===== src/rtl/serial_arith_pkg.sv =====
// Shared definitions for the bit-serial arithmetic datapaths: FSM state
// encoding and the bit-counter width helper.
package serial_arith_pkg;

   typedef enum logic [1:0] {
      IDLE = 2'd0,
      RUN  = 2'd1,
      DONE = 2'd2
   } state_t;

   // Counter must index bits 0..w-1; never narrower than one bit.
   function automatic int cnt_width(input int w);
      return (w <= 2) ? 1 : $clog2(w);
   endfunction

endpackage


===== src/rtl/full_adder.sv =====
// Single-bit combinational full adder used as the serial adder's bit cell.
module full_adder (
   input  logic x,
   input  logic y,
   input  logic ci,
   output logic s,
   output logic co
);

   assign s  = x ^ y ^ ci;
   assign co = (x & y) | (x & ci) | (y & ci);

endmodule


===== src/rtl/serial_adder.sv =====
// Bit-serial LSB-first adder: one full-adder cell, a registered carry and
// shift registers, sequenced by an IDLE/RUN/DONE controller.
module serial_adder
   import serial_arith_pkg::*;
#(
   parameter int WIDTH = 8
) (
   input  logic             clk,
   input  logic             rst_n,
   input  logic             start,
   input  logic [WIDTH-1:0] a,
   input  logic [WIDTH-1:0] b,
   input  logic             cin,
   output logic             busy,
   output logic             done,
   output logic [WIDTH-1:0] sum,
   output logic             cout,
   output state_t           state_dbg
);

   // Handshake: start is sampled only in IDLE; an accepted start latches
   // a/b/cin and raises busy for WIDTH cycles, then done pulses for one
   // cycle with sum/cout valid and held until the next accepted start.
   // start seen in RUN or DONE is dropped, never queued.

   localparam int CW = cnt_width(WIDTH);

   state_t           state_q, state_d;
   logic [CW-1:0]    cnt_q;
   logic             carry_q;
   logic [WIDTH-1:0] shift_a_q, shift_b_q, sum_q;
   logic             cout_q;
   logic             fa_s, fa_co;
   logic             last_bit;

   assign last_bit = (cnt_q == CW'(WIDTH - 1));

   full_adder u_fa (
      .x  (shift_a_q[0]),
      .y  (shift_b_q[0]),
      .ci (carry_q),
      .s  (fa_s),
      .co (fa_co)
   );

   always_ff @(posedge clk or negedge rst_n) begin
      if (!rst_n) begin
         state_q <= IDLE;
      end else begin
         state_q <= state_d;
      end
   end

   always_comb begin
      state_d = state_q;
      case (state_q)
         IDLE:    if (start) state_d = RUN;
         RUN:     if (last_bit) state_d = DONE;
         DONE:    state_d = IDLE;
         default: state_d = IDLE;
      endcase
   end

   always_ff @(posedge clk or negedge rst_n) begin
      if (!rst_n) begin
         cnt_q     <= '0;
         carry_q   <= 1'b0;
         shift_a_q <= '0;
         shift_b_q <= '0;
         sum_q     <= '0;
         cout_q    <= 1'b0;
      end else begin
         case (state_q)
            IDLE: begin
               if (start) begin
                  shift_a_q <= a;
                  shift_b_q <= b;
                  carry_q   <= cin;
                  cnt_q     <= '0;
               end
            end
            RUN: begin
               // Result fills from the MSB so bit 0 lands in place after WIDTH shifts.
               sum_q     <= {fa_s, sum_q[WIDTH-1:1]};
               shift_a_q <= {1'b0, shift_a_q[WIDTH-1:1]};
               shift_b_q <= {1'b0, shift_b_q[WIDTH-1:1]};
               carry_q   <= fa_co;
               cnt_q     <= cnt_q + CW'(1);
               if (last_bit) cout_q <= fa_co;
            end
            default: ;
         endcase
      end
   end

   assign busy      = (state_q == RUN);
   assign done      = (state_q == DONE);
   assign sum       = sum_q;
   assign cout      = cout_q;
   assign state_dbg = state_q;

endmodule


===== config.mk =====
export PLATFORM = asap7
export DESIGN_NAME = serial_adder
export DESIGN_NICKNAME = d
export VERILOG_FILES = /design/src/rtl/serial_arith_pkg.sv /design/src/rtl/full_adder.sv /design/src/rtl/serial_adder.sv
export SDC_FILE = /design/constraint.sdc
export NUM_CORES = 1
export LEC_CHECK = 0
export BUFFER_PORTS_ARGS = -buffer_cell BUFx2_ASAP7_75t_R
export CAP_MARGIN = 0
export CORE_ASPECT_RATIO = 1.2
export CORE_MARGIN = 2
export CORE_UTILIZATION = 60
export CORNER = TC
export CTS_CLUSTER_SIZE = 20
export DETAILED_ROUTE_END_ITERATION = 16
export PLACE_DENSITY = 0.86
export REMOVE_ABC_BUFFERS = 1
export SLEW_MARGIN = 10
export SYNTH_ARGS = -nofsm -noshare
export SYNTH_HDL_FRONTEND = slang
export SYNTH_SLANG_ARGS = --single-unit

===== constraint.sdc =====
# times in ps, capacitances in fF
create_clock -name clk -period 636 [get_ports clk]
set_input_delay 127.2 -clock clk [delete_from_list [all_inputs] [get_ports clk]]
set_output_delay 127.2 -clock clk [all_outputs]
set_load 3 [all_outputs]

==> flow_summary.ini, run 1 <==
[setup_path]
critPathLaunchType = flip-flop
required_ps = 509
critPathCaptureType = output port
worst_ep_arrival_time_ps = 323
worst-path-max-fanout = 27
crit_type = reg2out

[finish]
fillerInstances = 186
multi_input_area_sq_um = 9.13
fin_util_pct = 76.3
drive_above_1_share_pct = 32.4
final_area_sq_um = 28.0
layout.nets = 244
syn_to_final_growth_pct = 17.8
regArea_sq_um = 11.8
antenna_cells = 0

[floorplan]
fp-row-count = 24
initial_core_util_pct = 64.7
die_area_sq_um = 106
io_pins = 33
core-area_sq_um = 36.7
die_h_microns = 10.9
dieWidth_microns = 9.75

[drt]
wl_m2_microns = 153
postRouteAntennaNets = 0
wl_m3_microns = 195
wl_microns = 422
drc = 0
wl_per_cell_microns = 1.56
vias = 1603
first_pass_iters = 5
dr_wl_m4_microns = 51
drt_iter0_drc = 63
vias_per_cell = 5.94

[yosys]
synth-async-reset-ratio_pct = 100
synth_compound_gate_area_share_pct = 23.9
ys_types = 24
yosysSeqAreaShare_pct = 49.4
synthSimpleGateAreaFrac_pct = 13.6
yosys.area_share.adder_pct = 0.858
avgSynthCellArea_sq_um = 0.144
synth_seq_cells = 31
synth_comb_area_leader = compound AO/OA/AOI/OAI gates
syn-cell-area_sq_um = 23.8
synthXorXnorAreaFrac_pct = 0
yosysWarnings = 1
yosys_most_used_dff = DFFASRHQNx1
synthCells = 165

[global_routing]
grt_pass1_vias = 1561
grt_max_degree = 32
grtUsageTotal_pct = 5.14
grt-ovfl-total = 0
grt_pass1_wl_microns = 727

[timing]
setup_violations = 0
tns_ps = 0
rsz0062_at_grt = no
worst_pin_slew_ps = 210
fin_crit_ps = 450
finClkSkew_ps = 3.33
final-max-slew-violation-count = 0
fmax_mhz = 2220
finalCritPeriodShare_pct = 70.8
slew_headroom_pct = 34.4
finalHoldViolCount = 0

[clocking]
worstSkewPairLatency_ps = 49
cts_tree = done
cts_htree_levels = 2
cts_made_buffers = 5
cts-hold-fix-buffers = 0
cts_setup_buffers = 0
path_clk_slew_ps = 26
clock_sinks = 31
ctsResizeCount = 0
cts_buffer_depth = 2
cts_root_buffer = BUFx2

[job]
cap_violations = 0

[power]
p_leak_uw = 0.0169
ir_worst_vdd_v = 0.00471
p_per_area_nw_per_um2 = 11400
power.internal_uw = 193
power.share.clock_pct = 8.5
power_switching_uw = 125
switching_share_pct = 39.3
power.share.combinational_pct = 52.6
pwr-share-seq_pct = 38.9

[placed_design]
port-buffer-count = 32
hpwl_microns = 316
globalplace.congestion = 0.488
placed_cell_area_sq_um = 27.6

[status]
status = finished, final reports clean

[min_path]
min_path_type = reg2reg
==> routing by layer <==
metal,up-vias,GRT usage [%],part of all wire [%]
M5,0,2.21,5.2
M3,114,9.45,46
M7,-,0,0
M6,0,0,0
M2,849,10.9,36
M4,16,2.64,12
M1,624,-,-
==> critical path: stages, from the launching register on <==
cell,delay (ps)
DFFASRHQNx1,150
INVx8,23
NAND2x2,25
INVx3,34
BUFx2,36
==> power groups by stage <==
stage | clock network, uW | registers, uW | logic [uW]
final | 27.0 | 124 | 168
after global routing | 29.4 | 126 | 176
after CTS | 27.3 | 124 | 169
after detailed placement | 0 | 126 | 168
after global placement | 0 | 125 | 166
after floorplan | 0 | 122 | 142
==> logic make-up after synthesis <==
| group | Yosys count |
|---|---|
| other cells | 1 |
| compound gates | 52 |
| fa+ha+maj | 1 |
| simple gates | 36 |
| flops | 31 |
| buf+inv | 44 |
==> flip-flops by register name (all words and copies together), names as in the netlist <==
signal,cells
carry_q,1
cnt_q,3
cout,1
shift_a_q,8
shift_b_q,8
state_dbg,2
sum,8
==> cells in the mapped netlist, types with 2 or more instances <==
library cell / count / area share (%)
AO21x1: 6 / 2.2
OAI21x1: 4 / 2.0
OA211x2: 14 / 6.9
NAND2x1: 3 / 1.1
AND2x2: 2 / 0.74
OR4x1: 2 / 0.86
NOR2x1: 4 / 1.5
DFFASRHQNx1: 31 / 49
INVx1: 30 / 5.5
BUFx2: 3 / 0.92
BUFx6f: 2 / 1.2
BUFx3: 4 / 1.5
AOI21x1: 14 / 6.9
OA21x2: 14 / 6.0
AND3x1: 3 / 1.1
OR3x1: 21 / 7.7
==> final timing paths <==
check                          endpoint  depth (start not counted)         start  slack (ps)
setup / recovery                   busy                          4  state_dbg[0]         186
max in group asynchronous      cnt_q[0]                          1         rst_n         508
hold / removal             shift_b_q[2]                          1  shift_b_q[2]          56
setup reg to reg               cnt_q[1]                          4  state_dbg[0]         303
hold reg to reg            shift_b_q[2]                          1  shift_b_q[2]          56
min in group asynchronous        sum[5]                          1         rst_n          94
==> placed cells by master, fill, tap and decap left out <==
cell type / netlist / final
AOI21x1: 14 / 14
AND2x2: 2 / 2
NAND2x2: 1 / 1
NOR2x1: 4 / 4
INVx4: 1 / 1
INVx3: 1 / 1
OAI21x1: 4 / 4
BUFx2: 3 / 38
INVx8: 1 / 1
INVx1: 30 / 30
OA21x2: 14 / 14
FAx1: 1 / 1
TIEHIx1: 1 / 31
NAND2x1: 3 / 3
OR4x1: 2 / 2
AO21x1: 6 / 6
OR3x1: 21 / 21
AND3x1: 3 / 3
DFFASRHQNx1: 31 / 31
OA211x2: 14 / 14
==> area by class of cell <==
cell class	count	share of cell area, %
clock buffer	6	1.56
inverter	33	5.78
multi-input combinational	89	32.6
sequential	31	41.9
tap	48	4.99
tie	31	4.84
timing repair buffer	32	8.32
==> stage by stage <==
stage               total power, uW  hold slack, ps  setup WS (ps)  cells
floorplan                       265            55.1            296    184
global placement                291            57.1            248    264
detailed placement              294            57.1            245    264
CTS                             320            55.9            186    270
global route                    332            58.1            170    270
finish                          319            56.0            186    270
Note: power is estimated with default switching activity, not from simulation.
==> inputs of run 2 (changes only) <==
--- a/config.mk
+++ b/config.mk
@@ -9,11 +9,11 @@
 export CAP_MARGIN = 0
 export CORE_ASPECT_RATIO = 1.2
 export CORE_MARGIN = 2
-export CORE_UTILIZATION = 60
+export CORE_UTILIZATION = 56
 export CORNER = TC
 export CTS_CLUSTER_SIZE = 20
 export DETAILED_ROUTE_END_ITERATION = 16
-export PLACE_DENSITY = 0.86
+export PLACE_DENSITY = 0.81
 export REMOVE_ABC_BUFFERS = 1
 export SLEW_MARGIN = 10
 export SYNTH_ARGS = -nofsm -noshare
==> constraint.sdc (replaced) <==
# times in ps, capacitances in fF
create_clock -name clk -period 431 [get_ports clk]
set_input_delay 86.2 -clock clk [delete_from_list [all_inputs] [get_ports clk]]
set_output_delay 86.2 -clock clk [all_outputs]
set_load 3 [all_outputs]
==> run 2 against run 1 <==
Sequential share of layout area is 0.73 points lower. Register-to-register slack worse by 130 ps. Worst hold slack worse by 2.6 ps. Critical endpoint unchanged.
==> flow_summary.ini, run 2 (synthesis results as in run 1) <==
[status]
status = finished, final reports clean

[timing]
finalCritPeriodShare_pct = 81.1
finClkSkew_ps = 4.67
fmax_mhz = 2860
fin_crit_ps = 350
hold_ws_ps = 53.4
rsz0062_at_grt = no
finalHoldViolCount = 0
slew_headroom_pct = 48.0
tns_ps = 0
setup_violations = 0
final-max-slew-violation-count = 0
worst_pin_slew_ps = 166

[setup_path]
required_ps = 345
critPathCaptureType = output port
crit_type = reg2out
worst_ep_arrival_time_ps = 263
critPathLaunchType = flip-flop
worst-path-max-fanout = 25

[drt]
vias_per_cell = 5.89
drc = 0
drt_iter0_drc = 46
first_pass_iters = 2
wl_per_cell_microns = 1.57
postRouteAntennaNets = 0
vias = 1619
wl_microns = 431

[finish]
final_common_cell = BUFx2
syn_to_final_growth_pct = 19.9
drive_above_1_share_pct = 33.3
antenna_cells = 0
layout.nets = 245
final_area_sq_um = 28.5
fillerInstances = 222
mostFrequentLayoutCells = BUFx2, DFFASRHQNx1, TIEHIx1

[clocking]
clock_sinks = 31
cts_htree_levels = 2
ctsResizeCount = 0
worstSkewPairLatency_ps = 50
path_clk_slew_ps = 30
cts_buffer_depth = 2
cts_tree = done
cts_made_buffers = 5
cts-hold-fix-buffers = 0
cts_setup_buffers = 0
cts_root_buffer = BUFx2

[floorplan]
initial_core_util_pct = 59.9
dieWidth_microns = 9.95
die_h_microns = 11.1
core-area_sq_um = 39.7
die_area_sq_um = 111
fp-row-count = 25
io_pins = 33

[min_path]
min_path_type = in2async

[global_routing]
grt_pass1_vias = 1489
grt_pass1_wl_microns = 702
grtUsageTotal_pct = 4.85
grt_max_degree = 32
grt-ovfl-total = 0

[power]
ir_worst_vdd_v = 0.00761
p_leak_uw = 0.0175
p_per_area_nw_per_um2 = 17100
power_uw = 489

[placed_design]
port-buffer-count = 32
placed_cell_area_sq_um = 27.7
hpwl_microns = 321
globalplace.congestion = 0.485

[job]
cap_violations = 0
==> run 2: where the power goes <==
part	switching [uW]	internal [uW]	total, uW	leakage [uW]
sequential	31.8	144	176	0.00550
combinational	129	126	255	0.0111
clock	28.0	29.5	57.5	0.000887
total	188	300	489	0.0175
==> run 2: worst paths after layout <==
path	startpoint	endpoint	slack [ps]	cells past startpoint
setup / recovery	state_dbg[1]	busy	81	3
hold / removal	rst_n	sum[6]	53	1
setup reg to reg	state_dbg[1]	shift_b_q[3]	172	4
hold reg to reg	shift_a_q[6]	shift_a_q[6]	56	1
max in group asynchronous	rst_n	shift_b_q[2]	347	1
min in group clk	shift_a_q[6]	shift_a_q[6]	56	1
==> run 2: worst max-delay path, stage by stage, from the launching register on <==
cell         delay [ps]
DFFASRHQNx1          98
NAND2x2              40
INVx3                33
BUFx2                37
==> run 2: cell type report <==
| class | instances | area [sq um] | share of cell area, % |
|---|---|---|---|
| Sequential cell | 31 | 11.8 | 41.2 |
| Multi-Input combinational cell | 89 | 9.13 | 32.0 |
| Timing Repair Buffer | 33 | 2.42 | 8.49 |
| Inverter | 33 | 1.62 | 5.67 |
| Tap cell | 50 | 1.46 | 5.11 |
| Tie cell | 31 | 1.36 | 4.75 |
| Clock buffer | 8 | 0.787 | 2.76 |
==> run 2: per-stage QoR <==
step	util (%)	setup WS (ps)	cells
6_report	71.8	81.4	275
5_1_grt	71.8	72.5	275
4_1_cts	71.8	84.1	275
3_5_place_dp	69.8	143	267
3_3_place_gp	69.8	148	267
2_1_floorplan	-	131	184
==> run 2: metal layers <==
layer | track usage [%] | wire (microns)
M7 | 0 | 0
M6 | 0 | 0
M5 | 2.30 | 28
M4 | 2.26 | 47
M3 | 9.01 | 193
M2 | 10.3 | 162
